`src/rtl/vga_sync_gen_pkg.sv`:
```
// vga_pkg: shared 640x480@60 VGA timing constants and the coordinate type.
// Used by vga_sync_gen, its interface, and any pixel-side consumer that needs
// to know where the active area and sync pulses sit.
package vga_pkg;

  typedef logic [9:0] coord_t;

  localparam int unsigned H_ACTIVE = 640;
  localparam int unsigned H_FRONT  = 16;
  localparam int unsigned H_SYNC   = 96;
  localparam int unsigned H_BACK   = 48;
  localparam int unsigned H_TOTAL  = H_ACTIVE + H_FRONT + H_SYNC + H_BACK;  // 800

  localparam int unsigned V_ACTIVE = 480;
  localparam int unsigned V_FRONT  = 10;
  localparam int unsigned V_SYNC   = 2;
  localparam int unsigned V_BACK   = 33;
  localparam int unsigned V_TOTAL  = V_ACTIVE + V_FRONT + V_SYNC + V_BACK;  // 525

  // Sync windows, both ends inclusive.
  localparam int unsigned H_SYNC_START = H_ACTIVE + H_FRONT;               // 656
  localparam int unsigned H_SYNC_END   = H_SYNC_START + H_SYNC - 1;        // 751
  localparam int unsigned V_SYNC_START = V_ACTIVE + V_FRONT;               // 490
  localparam int unsigned V_SYNC_END   = V_SYNC_START + V_SYNC - 1;        // 491

endpackage

```
`src/rtl/vga_sync_gen_if.sv`:
```
// vga_sync_gen_if: bundle between the sync generator and its consumers
// (pixel generator, DAC/pin stage).
//   pixelClockIn : divided 25 MHz square wave, sampled as data
//   pixelTick    : one-cycle strobe, aligned with the updated outputs
//   hSync/vSync  : active-low syncs
//   videoOn      : inside the visible area
//   pixelX/Y     : current raster position (not clamped in blanking)
//   frameStart   : one-cycle pulse when the raster enters (0,0)
// master = the generator, slave = a consumer that also supplies the divided clock.
interface vga_sync_gen_if;
  import vga_pkg::*;

  logic   pixelClockIn;
  logic   pixelTick;
  logic   hSync;
  logic   vSync;
  logic   videoOn;
  coord_t pixelX;
  coord_t pixelY;
  logic   frameStart;

  modport master (
    input  pixelClockIn,
    output pixelTick, hSync, vSync, videoOn, pixelX, pixelY, frameStart
  );

  modport slave (
    output pixelClockIn,
    input  pixelTick, hSync, vSync, videoOn, pixelX, pixelY, frameStart
  );

endinterface

```
`src/rtl/vga_sync_gen_tick.sv`:
```
// pixel_tick_detect: rising-edge strobe for a divided clock that lives as data
// in the clock50MHz domain.
//   clock50MHz   : system clock
//   inReset      : async active-high reset
//   pixelClockIn : divided clock, already synchronous to clock50MHz
//   tick         : combinational, high in the cycle a rise is seen
module pixel_tick_detect (
  input  logic clock50MHz,
  input  logic inReset,
  input  logic pixelClockIn,
  output logic tick
);

  logic prevIn;

  // prevIn resets high so a divider that is already high when reset drops
  // is not mistaken for a rise; the first genuine low->high edge is needed.
  always_ff @(posedge clock50MHz or posedge inReset) begin
    if (inReset) prevIn <= 1'b1;
    else         prevIn <= pixelClockIn;
  end

  assign tick = pixelClockIn & ~prevIn;

endmodule

```
`src/rtl/vga_sync_gen.sv`:
```
// vga_sync_gen: raster counters and sync/blank decode for VGA timing, advanced
// once per pixel tick derived from the divided clock.
//   clock50MHz : only clock
//   inReset    : async active-high reset
//   vga        : master side of vga_sync_gen_if (pixelClockIn in, timing out)
// Timing defaults to 640x480@60; the parameters allow reduced rasters.
module vga_sync_gen
  import vga_pkg::*;
#(
  parameter int unsigned H_ACT = H_ACTIVE,
  parameter int unsigned H_FP  = H_FRONT,
  parameter int unsigned H_SW  = H_SYNC,
  parameter int unsigned H_BP  = H_BACK,
  parameter int unsigned V_ACT = V_ACTIVE,
  parameter int unsigned V_FP  = V_FRONT,
  parameter int unsigned V_SW  = V_SYNC,
  parameter int unsigned V_BP  = V_BACK
) (
  input  logic       clock50MHz,
  input  logic       inReset,
  vga_sync_gen_if.master vga
);

  localparam coord_t H_LAST   = coord_t'(H_ACT + H_FP + H_SW + H_BP - 1);
  localparam coord_t V_LAST   = coord_t'(V_ACT + V_FP + V_SW + V_BP - 1);
  localparam coord_t H_VIS    = coord_t'(H_ACT);
  localparam coord_t V_VIS    = coord_t'(V_ACT);
  localparam coord_t HS_FIRST = coord_t'(H_ACT + H_FP);
  localparam coord_t HS_LAST  = coord_t'(H_ACT + H_FP + H_SW - 1);
  localparam coord_t VS_FIRST = coord_t'(V_ACT + V_FP);
  localparam coord_t VS_LAST  = coord_t'(V_ACT + V_FP + V_SW - 1);

  logic   tick;
  logic   hWrap;
  coord_t hCount, vCount;
  coord_t hNext, vNext;

  logic   pixelTickR, hSyncR, vSyncR, videoOnR, frameStartR;
  coord_t pixelXR, pixelYR;

  pixel_tick_detect uTick (
    .clock50MHz  (clock50MHz),
    .inReset     (inReset),
    .pixelClockIn(vga.pixelClockIn),
    .tick        (tick)
  );

  always_comb begin
    hWrap = (hCount == H_LAST);
    hNext = hWrap ? '0 : hCount + 1'b1;
    vNext = vCount;
    if (hWrap) vNext = (vCount == V_LAST) ? '0 : vCount + 1'b1;
  end

  // Counters start on the last position so the first tick lands on (0,0).
  // Outputs decode the next counts, so they line up with pixelTick.
  always_ff @(posedge clock50MHz or posedge inReset) begin
    if (inReset) begin
      hCount      <= H_LAST;
      vCount      <= V_LAST;
      pixelTickR  <= 1'b0;
      hSyncR      <= 1'b1;
      vSyncR      <= 1'b1;
      videoOnR    <= 1'b0;
      pixelXR     <= '0;
      pixelYR     <= '0;
      frameStartR <= 1'b0;
    end else begin
      pixelTickR  <= tick;
      frameStartR <= tick && (hNext == '0) && (vNext == '0);
      if (tick) begin
        hCount   <= hNext;
        vCount   <= vNext;
        hSyncR   <= !((hNext >= HS_FIRST) && (hNext <= HS_LAST));
        vSyncR   <= !((vNext >= VS_FIRST) && (vNext <= VS_LAST));
        videoOnR <= (hNext < H_VIS) && (vNext < V_VIS);
        pixelXR  <= hNext;
        pixelYR  <= vNext;
      end
    end
  end

  assign vga.pixelTick  = pixelTickR;
  assign vga.hSync      = hSyncR;
  assign vga.vSync      = vSyncR;
  assign vga.videoOn    = videoOnR;
  assign vga.pixelX     = pixelXR;
  assign vga.pixelY     = pixelYR;
  assign vga.frameStart = frameStartR;

endmodule

```
`src/flat_wrapper.sv`:
```
// flat-port wrapper written by rule: the top's interface ports become plain ports
module vga_sync_gen_flat import vga_pkg::*;
#(
  parameter int unsigned H_ACT = H_ACTIVE,
  parameter int unsigned H_FP  = H_FRONT,
  parameter int unsigned H_SW  = H_SYNC,
  parameter int unsigned H_BP  = H_BACK,
  parameter int unsigned V_ACT = V_ACTIVE,
  parameter int unsigned V_FP  = V_FRONT,
  parameter int unsigned V_SW  = V_SYNC,
  parameter int unsigned V_BP  = V_BACK
)
  (clock50MHz, inReset, vga_pixelClockIn, vga_pixelTick, vga_hSync, vga_vSync, vga_videoOn, vga_pixelX, vga_pixelY, vga_frameStart);
  vga_sync_gen_if vga_i ();
  input  logic clock50MHz;
  input  logic inReset;
  input wire logic [$bits(vga_i.pixelClockIn)-1:0] vga_pixelClockIn;
  output wire logic [$bits(vga_i.pixelTick)-1:0] vga_pixelTick;
  output wire logic [$bits(vga_i.hSync)-1:0] vga_hSync;
  output wire logic [$bits(vga_i.vSync)-1:0] vga_vSync;
  output wire logic [$bits(vga_i.videoOn)-1:0] vga_videoOn;
  output wire logic [$bits(vga_i.pixelX)-1:0] vga_pixelX;
  output wire logic [$bits(vga_i.pixelY)-1:0] vga_pixelY;
  output wire logic [$bits(vga_i.frameStart)-1:0] vga_frameStart;
  assign vga_i.pixelClockIn = vga_pixelClockIn;
  assign vga_pixelTick = vga_i.pixelTick;
  assign vga_hSync = vga_i.hSync;
  assign vga_vSync = vga_i.vSync;
  assign vga_videoOn = vga_i.videoOn;
  assign vga_pixelX = vga_i.pixelX;
  assign vga_pixelY = vga_i.pixelY;
  assign vga_frameStart = vga_i.frameStart;
  vga_sync_gen #(.H_ACT(H_ACT), .H_FP(H_FP), .H_SW(H_SW), .H_BP(H_BP), .V_ACT(V_ACT), .V_FP(V_FP), .V_SW(V_SW), .V_BP(V_BP)) u_core (.clock50MHz(clock50MHz), .inReset(inReset), .vga(vga_i));
endmodule
```
`config.mk`:
```
export PLATFORM = ihp-sg13g2
export DESIGN_NAME = vga_sync_gen_flat
export DESIGN_NICKNAME = d
export VERILOG_FILES = /design/src/rtl/vga_sync_gen_pkg.sv /design/src/rtl/vga_sync_gen_if.sv /design/src/rtl/vga_sync_gen_tick.sv /design/src/rtl/vga_sync_gen.sv /design/src/flat_wrapper.sv
export SDC_FILE = /design/constraint.sdc
export NUM_CORES = 1
export LEC_CHECK = 0
export BUFFER_PORTS_ARGS = -buffer_cell sg13g2_buf_2
export CAP_MARGIN = 20
export CORE_ASPECT_RATIO = 0.75
export CORE_MARGIN = 24
export CORE_UTILIZATION = 30
export DETAILED_ROUTE_END_ITERATION = 8
export GPL_TIMING_DRIVEN = 0
export PLACE_DENSITY = 0.55
export RECOVER_POWER = 100
export SYNTH_ARGS = -nofsm -noshare
export SYNTH_HDL_FRONTEND = slang
export SYNTH_SLANG_ARGS = --single-unit
```
`constraint.sdc`:
```
create_clock -name clock50MHz -period 1.9 [get_ports clock50MHz]
set_input_delay 0.095 -clock clock50MHz [delete_from_list [all_inputs] [get_ports clock50MHz]]
set_output_delay 0.095 -clock clock50MHz [all_outputs]
set_load 0.01 [all_outputs]
```
* Word-level counts from Yosys, hierarchy flattened
Cells that the tools add are included.
** Word-level totals
- Flip-flop bits (word level) :: 46
- Output and inout port bits :: 25
** Operators by class
- Equality and inequality tests :: 2
- Multiplexer cells :: 3
- Reductions and logical operators :: 9
- Bitwise operators :: 2
- Add/subtract/negate cells :: 2
- Magnitude comparators :: 6
** Operator list (count)
- 10-bit 2-to-1 mux :: 3
- 10-bit by 1-bit adder with 10-bit output (second input constant) :: 2
- 10-bit == test (second input constant) :: 2
- 10-bit zero test :: 2
- 10-bit greater-or-equal comparator (second input constant) :: 1
- 10-bit by 9-bit greater-or-equal comparator with 1-bit output (second input constant) :: 1
- 10-bit less-or-equal comparator (second input constant) :: 1
- 10-bit by 9-bit less-or-equal comparator with 1-bit output (second input constant) :: 1
- 10-bit < comparator (second input constant) :: 1
- 10-bit by 9-bit < comparator with 1-bit output (second input constant) :: 1
- 1-bit logical AND :: 5
- 1-bit zero test :: 2
- 1-bit AND :: 1
- 1-bit inverter :: 1

* Longest topological paths before layout
Gate-level depths: netlist of run 1.
- Depth after elaboration :: 6
- Gate-level depth with buffers :: 8
- Mapped depth without buffers :: 6

* Cells and area by module
A second synthesis of run 1 with hierarchy kept.
** Unflattened totals
- Cell total of the unflattened synthesis :: 244
- Area total of the unflattened synthesis :: 3770.2 um^2
** Modules (own cells, without submodules)
- vga_sync_gen :: instances 1, area each 3701.2 um^2, cells an instance 240, seq. area each 1714.6 um^2
- pixel_tick_detect :: instances 1, area each 68.9 um^2, cells an instance 4, seq. area each 49.0 um^2

* Least setup slack after synthesis of run 1
Ideal clock, no wire load.
- Kind :: flip-flop to flip-flop
- From :: register u_core.hCount[0]
- To :: register u_core.vSyncR (netlist: u_core.vga.vSync)
- Cell stages (with the launch flop) :: 9
- Period minus slack after synthesis :: 1348 ps
- Path slack :: 552 ps
- Arrival :: 1231 ps
- Data required time :: 1783 ps
- Path through :: dfrbpq_1 -> buf_8 -> nor4_2 -> nand4_1 -> buf_4 -> nor2_2 -> mux2_1 -> nor4_1 -> a21o_1
** Between the ends
- Longest elaborated chain between the ends :: 5
** Ends and longest elaborated chain
- start: declaration :: line vga_sync_gen.sv:35 : coord_t hCount, vCount;
- start signal: assignment :: line vga_sync_gen.sv:72 : hCount <= hNext;
- 10-bit == test * :: line vga_sync_gen.sv:49 : hWrap = (hCount == H_LAST);
- 10-bit 2-to-1 mux * :: line vga_sync_gen.sv:52 : if (hWrap) vNext = (vCount == V_LAST) ? '0 : vCount + 1'b1;
- 10-bit by 9-bit greater-or-equal comparator with 1-bit output or 10-bit by 9-bit less-or-equal comparator with 1-bit output (tied branches) :: line vga_sync_gen.sv:75 : vSyncR <= !((vNext >= VS_FIRST) && (vNext <= VS_LAST));
- 1-bit logical AND * :: line vga_sync_gen.sv:75
- 1-bit zero test * :: line vga_sync_gen.sv:75
- end signal: assignment :: line vga_sync_gen.sv:75
- end: declaration :: line vga_sync_gen.sv:38 : logic pixelTickR, hSyncR, vSyncR, videoOnR, frameStartR;
Mark *: on every way between the ends. The rest lies on a longest branch, timed or not.
A chain may end at the register's enable or synchronous reset.

* Worst setup path in the final report of run 1
Ends and elaborated chain as after synthesis.

==> summary.txt, run 1 <==
Critical path
  • Worst path required time: 2.02 ns
  • Crit path capture type: flop
  • R2R Path Start: u_core.hCount[0]
  • Worst setup path endpoint: u_core.vga.vSync
  • R2R cell count: 9
  • Worst setup SP type: flop
  • FF-to-FF End: u_core.vga.vSync
  • Flop-to-flop setup slack: between 0.15 and 0.2 ns
  • Critical path type: reg2reg
  • WP data arrival: approximately 1.8 ns
  • CP Max Fanout: 8
  • Setup crit start: u_core.hCount[0]

Timing
  • Post-Route Setup TNS: 0 ns
  • Slew HR: 89.19%
  • Hold_ws: approximately 0.2 ns
  • Period Utilization, post-route: 89.66%
  • Final Max Slew Viols: 0
  • Final hold vios: 0
  • Slew of the pin with the lowest slew margin: around 0.27 ns
  • F_max: roughly 0.59 GHz
  • Crit path time final: approximately 1.7 ns
  • Final setup violating endpoints: 0
  • RSZ-0062 raised after global routing: no
  • Pins over their fanout limit: 0
  • Setup Skew: 0.004604 ns

Yosys
  • Post-synthesis sequential area ratio: between 40% and 50%
  • Synth Cell Area: about 3500 sq um
  • Synth Warn #: 1
  • Synth top cells by count: dfrbpq_1, nand2_1, nor2_1
  • Synth unique cells: 28
  • Ys flop type: dfrbpq_1
  • Post-synth net total: about 220
  • Synth Area per Inst: 16.25 sq um
  • Mapped Cells: approximately 220
  • Top post-synthesis cells by area: dfrbpq_1, nand2_1, nor2_1
  • Area leader, netlist: dfrbpq_1
  • Yosys top cell area share: 49.80%
  • Flops & latches, synth: 36
  • Top-count cell post-synth: dfrbpq_1

Floorplan
  • Num ports: 28
  • Die Y: approximately 140 um
  • Area of the core: approximately 11000 sq um
  • FP Rows: 24
  • Die X: between 150 and 200 um
  • Starting Density: about 31%
  • DIE AREA: ~25000 sq um
  • Tapcells: 0

Global routing
  • GR Layer Usage Metal4: less than 1%
  • Number of global-route vias before repair: approximately 1700
  • Metal3 GRT Util: approximately 7.3%
  • Antenna violations before repair: 0
  • GRT Total Usage: approximately 4.0%
  • Metal2 usage: 8.554%
  • First-pass GRT wire length: roughly 11 mm
  • Largest net degree at the start of global routing: 9
  • Total grt overflow: 0
  • GRT busiest layer: Metal2

Route
  • DRC errors left: 0
  • Routed wire per std cell: 25.46 um
  • Post-route ant nets: 0
  • Wl on Metal2: ~3.2 mm
  • Post-Route WL: between 6 and 7 mm
  • Metal3 Routed Length: between 3 and 4 mm
  • DR WL Metal4: between 80 and 90 um
  • TritonRoute pass-1 iters: 5
  • Via density: between 6 and 7
  • Drt initial violations: 87
  • Vias: 1658

Pwr
  • Sw Share: 24.10%
  • Leakage dissipation: ~470 nW
  • Worst vdd rail ir drop: approximately 7.4 mV
  • PD cells: between 500 and 600 nW/um^2
  • Internal: between 1.5 and 2 mW
  • Switching pwr: about 0.5 mW
  • Comb pwr share: between 10% and 20%
  • Sequential Power Share: 64.3%
  • Clock Power Share: ~17%
  • Total chip power: 2.081 mW

Placement
  • Hpwl dp: between 5 and 6 mm
  • Routability cong.: between 0.4 and 0.5
  • Buffers added on ports: 27

Clocking
  • H-tree Lvls: 3
  • Root Driver: buf_4
  • Worst skew pair latency: between 0.2 and 0.25 ns
  • Clock buffer depth: 2
  • CTS Buf Count: 9
  • CTS tree: built
  • Sink Count: 36
  • Register clock-pin slew on the reported worst setup and hold paths: ~0.040 ns

Job
  • Max-Cap Viols: 0

Final layout
  • Area delta synth->final: 12.24%
  • Antenna Cells: 0
  • Fraction of layout cells with a size suffix above 1: 5.904%
  • Final nets: 272

Run status
  • Outcome: complete, no violations

Worst hold path
  • Worst Hold Class: in2async
[registers in the layout, indices dropped and copies added (netlist names)]
register / flops
u_core.vga.pixelX: 10
u_core.vga.pixelY: 10
u_core.hCount: 7
u_core.vCount: 3
u_core.uTick.prevIn: 1
u_core.vga.frameStart: 1
u_core.vga.hSync: 1
u_core.vga.pixelTick: 1
u_core.vga.vSync: 1
u_core.vga.videoOn: 1
[critical path: stages (launching register included)]
cell      delay [ns]
dfrbpq_1        0.18
buf_8           0.09
nor4_2          0.25
nand4_1         0.17
buf_4           0.11
buf_1           0.15
nor2_2          0.14
mux2_1          0.21
nor4_1          0.16
a21o_1          0.14
[routing by layer]
layer / vias to the layer above / share of wire [%]
Metal1: 873 / -
Metal2: 748 / 46
Metal3: 31 / 52
Metal4: 6 / 1.2
Metal5: - / 0.81
[cell usage in the layout, fill, tap and decap left out, types with 2 or more instances in the layout]
master / n
a21o_1: 10
a21oi_1: 12
and4_1: 2
buf_1: 52
buf_4: 11
dfrbpq_1: 36
inv_1: 17
mux2_1: 5
nand2_1: 25
nand2b_1: 2
nand3_1: 5
nand4_1: 8
nor2_1: 23
nor3_1: 12
nor4_1: 2
o21ai_1: 17
or2_1: 3
or4_1: 3
xnor2_1: 9
xor2_1: 7
[how the worst min path moves through the flow]
stage	endpoint	depth (start not counted)
detailed placement	u_core.uTick.prevIn	2
finish	u_core.vga.pixelY[9]	3
floorplan	u_core.uTick.prevIn	1
global route	u_core.vga.pixelY[9]	3
CTS	u_core.vga.pixelY[9]	3
global placement	u_core.uTick.prevIn	2
[layout make-up]
type / count / area, sq um
Timing Repair Buffer: 40 / 301.2
Inverter: 13 / 70.76
Multi-Input combinational cell: 152 / 1533
Sequential cell: 36 / 1764
Clock buffer: 9 / 130.6
Buffer: 17 / 154.2
Fill cell: 765 / 7390
Clock inverter: 4 / 21.77
[per-stage QoR]
stage	cell area (sq um)	instances	setup WS, ns	utilization (%)
finish	3975	271	0.1964	34.98
global route	3975	271	0.05370	34.98
CTS	4042	271	0.1904	35.57
detailed placement	3874	257	0.2126	34.08
global placement	3787	245	0.3442	33.32
floorplan	3542	218	0.5518	-
[cells by family (layout without fill, tap and decap cells)]
| group | count (synthesis) | in the layout | share of synthesized area (%) |
|---|---|---|---|
| XOR/XNOR | 16 | 16 | 6.557 |
| multiplexers | 5 | 5 | 2.562 |
| flip-flops | 36 | 36 | 49.80 |
| buffers and inverters | 30 | 83 | 6.814 |
| AO/OA/AOI/OAI | 40 | 40 | 11.32 |
| AND/OR/NAND/NOR | 91 | 91 | 22.95 |
[power groups by stage]
stage,clock network [mW],logic (mW),registers [mW]
after floorplan,0,0.255,1.34
after global placement,0,0.392,1.35
after detailed placement,0,0.405,1.35
after CTS,0.377,0.407,1.34
after global routing,0.409,0.430,1.36
final,0.363,0.379,1.34
[timing repair]
action,in CTS,in global routing
gates resized for setup,0,0
endpoints found under the hold margin,1,0
hold buffers,1,0
setup buffers,0,0
(Power assumes the default switching activity.)
==> inputs of run 2 (changes only) <==
- BUFFER_PORTS_ARGS: -buffer_cell sg13g2_buf_2 -> not set
- DONT_BUFFER_PORTS: not set -> 1
- PLACE_DENSITY: 0.55 -> 0.52
==> summary.txt, run 2 (synthesized netlist as in run 1, its figures left out) <==
Run status
  • Outcome: complete, no violations (unchanged)

Clocking
  • Clock buffer depth: 2 (unchanged)
  • CTS tree: built (unchanged)
  • Root Driver: buf_4 (unchanged)
  • H-tree Lvls: 3 (unchanged)
  • CTS resizes: 0 (unchanged)
  • Worst skew pair latency: 0.23 ns (about the same)
  • Register clock-pin slew on the reported worst setup and hold paths: 0.04 ns (about the same)
  • CTS Buf Count: 9 (unchanged)
  • # Post-CTS Setup Buffers: 0 (unchanged)
  • Sink Count: 36 (unchanged)

Global routing
  • Largest net degree at the start of global routing: 9 (unchanged)
  • Total grt overflow: 0 (unchanged)
  • GR Layer Usage Metal4: 0% (was 0.01856%)
  • GRT busiest layer: Metal3 (was Metal2)
  • Antenna violations before repair: 0 (unchanged)
  • Metal3 GRT Util: 8.165% (was 7.335%)
  • First-pass GRT wire length: 10.97 mm (was 10.82 mm)
  • Metal2 usage: 7.812% (was 8.554%)
  • Number of global-route vias before repair: 1717 (was 1746)
  • GRT Total Usage: 4.022% (was 3.970%)

Final layout
  • Commonest non-fill, non-tap cell in the layout: dfrbpq_1 (was buf_1)
  • Final nets: 244 (was 272)
  • Antenna Cells: 0 (unchanged)
  • Final Cell Area: 3770 sq um (was 3975 sq um)
  • Commonest non-fill, non-tap cells in the layout: dfrbpq_1, nand2_1, buf_1 (was buf_1, dfrbpq_1, nand2_1)
  • Area delta synth->final: 6.455% (was 12.24%)
  • # fillers: 768 (was 765)
  • Fraction of layout cells with a size suffix above 1: 6.173% (was 5.904%)

Critical path
  • Critical path type: reg2reg (unchanged)
  • Worst setup SP type: flop (unchanged)
  • Cell Chain, Critical Path: nor4_2 > nand4_1 > buf_4 > buf_1 > nor2_2 > mux2_1 > nor4_1 > a21o_1 (was buf_8 > nor4_2 > nand4_1 > buf_4 > buf_1 > nor2_2 > mux2_1 > nor4_1 > a21o_1)
  • Crit path capture type: flop (unchanged)
  • WP buf/inv: 2 (was 3)
  • WP data arrival: 1.84 ns (was 1.82 ns)
  • Worst path required time: 2.00 ns (was 2.02 ns)
  • Crit path max-delay family: simple AND/OR/NAND/NOR gates (unchanged)
  • Crit path largest cell delay: 0.30 ns (was 0.25 ns)
  • Worst path slowest cell: nor4_2 (unchanged)
  • CP Max Fanout: 8 (unchanged)

Floorplan
  • Area of the core: 11370 sq um (unchanged)
  • Die Y: 142.1 um (unchanged)
  • Die X: 173.5 um (unchanged)
  • Tapcells: 0 (unchanged)
  • Starting Density: 31.16% (unchanged)
  • Num ports: 28 (unchanged)
  • FP Rows: 24 (unchanged)
  • DIE AREA: 24650 sq um (unchanged)

Timing
  • Crit path time final: 1.736 ns (was 1.704 ns)
  • Slew HR: 88.49% (was 89.19%)
  • Final Max Slew Viols: 0 (unchanged)
  • Period Utilization, post-route: 91.34% (was 89.66%)
  • Final setup violating endpoints: 0 (unchanged)
  • Setup Skew: 0.007565 ns (was 0.004604 ns)
  • Slew of the pin with the lowest slew margin: 0.2886 ns (was 0.2711 ns)
  • Pins over their fanout limit: 0 (unchanged)
  • Post-Route Setup TNS: 0 ns (unchanged)
  • RSZ-0062 raised after global routing: no (unchanged)
  • Hold_ws: 0.1281 ns (was 0.1998 ns)
  • F_max: 0.5762 GHz (was 0.5870 GHz)
  • Final hold vios: 0 (unchanged)
  • Final worst slack: 0.1644 ns (was 0.1964 ns)

Route
  • Post-Route WL: 7.006 mm (was 6.901 mm)
  • DR WL Metal4: 73 um (was 81 um)
  • Drt initial violations: 65 (was 87)
  • Via density: 6.370 (was 6.118)
  • Post-route ant nets: 0 (unchanged)
  • DRC errors left: 0 (unchanged)
  • Metal3 Routed Length: 3.940 mm (was 3.558 mm)
  • Vias: 1548 (was 1658)
  • Wl on Metal2: 2.992 mm (was 3.204 mm)
  • Routed wire per std cell: 28.83 um (was 25.46 um)
  • TritonRoute pass-1 iters: 4 (was 5)

Worst hold path
  • Worst Hold Class: in2reg (was in2async)

Placement
  • DP Area: 3622 sq um (was 3874 sq um)
  • Pre-CTS setup slack: 0.2040 ns (was 0.2126 ns)
  • Hpwl dp: 5.292 mm (was 5.401 mm)
  • Routability cong.: 0.4888 (was 0.4787)
  • Buffers added on ports: 0 (was 27)

Pwr
  • PD cells: 542.1 nW/um^2 (was 523.5 nW/um^2)
  • Leakage dissipation: 483.4 nW (was 470.8 nW)
  • Worst vdd rail ir drop: 4.001 mV (was 7.380 mV)

Job
  • Max-Cap Viols: 0 (unchanged)
==> run 2: cell count changes in the layout (fill, tap and decap cells not counted), sizes merged <==
cell  previous run  this run
buf             65        37
==> run 2: final cells by class <==
class                   instances  area (sq um)  area share, %
clock inverters                 4         21.77         0.5775
clock buffers                   9         130.6          3.465
plain buffers                  17         154.2          4.090
flip-flops and latches         36          1764          46.78
inverters                      13         70.76          1.877
multi-input cells             152          1533          40.66
repair buffers                 12         96.16          2.551
==> run 2: final timing paths <==
path                                       start                    to  slack (ns)  cells past startpoint
worst min register to register  u_core.vga.hSync      u_core.vga.hSync        0.31                      1
max in group asynchronous                inReset  u_core.vga.pixelY[6]        1.25                      3
worst max register to register  u_core.hCount[1]      u_core.vga.vSync        0.16                      8
worst max-delay path            u_core.hCount[1]      u_core.vga.vSync        0.16                      8
worst min-delay path            vga_pixelClockIn    u_core.vga.videoOn        0.13                      4
min in group asynchronous                inReset  u_core.vga.pixelY[4]        0.29                      2
==> run 2: where the power goes <==
part	internal [mW]	switching [mW]
Clock	0.180	0.182
Sequential	1.23	0.138
Combinational	0.144	0.171
Total	1.55	0.491
==> run 2: through the flow <==
step	power, mW	util [%]	cells
global route	2.151	33.17	243
CTS	2.066	33.35	243
floorplan	1.595	-	218
detailed placement	1.693	31.86	229
finish	2.044	33.17	243
global placement	1.685	31.16	218
==> run 2: routing by layer <==
| layer | vias up | share of wire [%] |
|---|---|---|
| Metal1 | 812 | - |
| Metal2 | 723 | 43 |
| Metal3 | 13 | 56 |
| Metal4 | 0 | 1.0 |
| Metal5 | - | 0 |
==> run 2: tightest hold or removal path: stages <==
cell	delay [ns]
nand2_1	0.07
a21oi_1	0.05
o21ai_1	0.05
o21ai_1	0.06
==> run 2: timing repair <==
| action | CTS | global route |
|---|---|---|
| endpoints found under the hold margin | 1 | 0 |
| hold buffers | 1 | 0 |
| setup endpoints to repair | 0 | 1 |
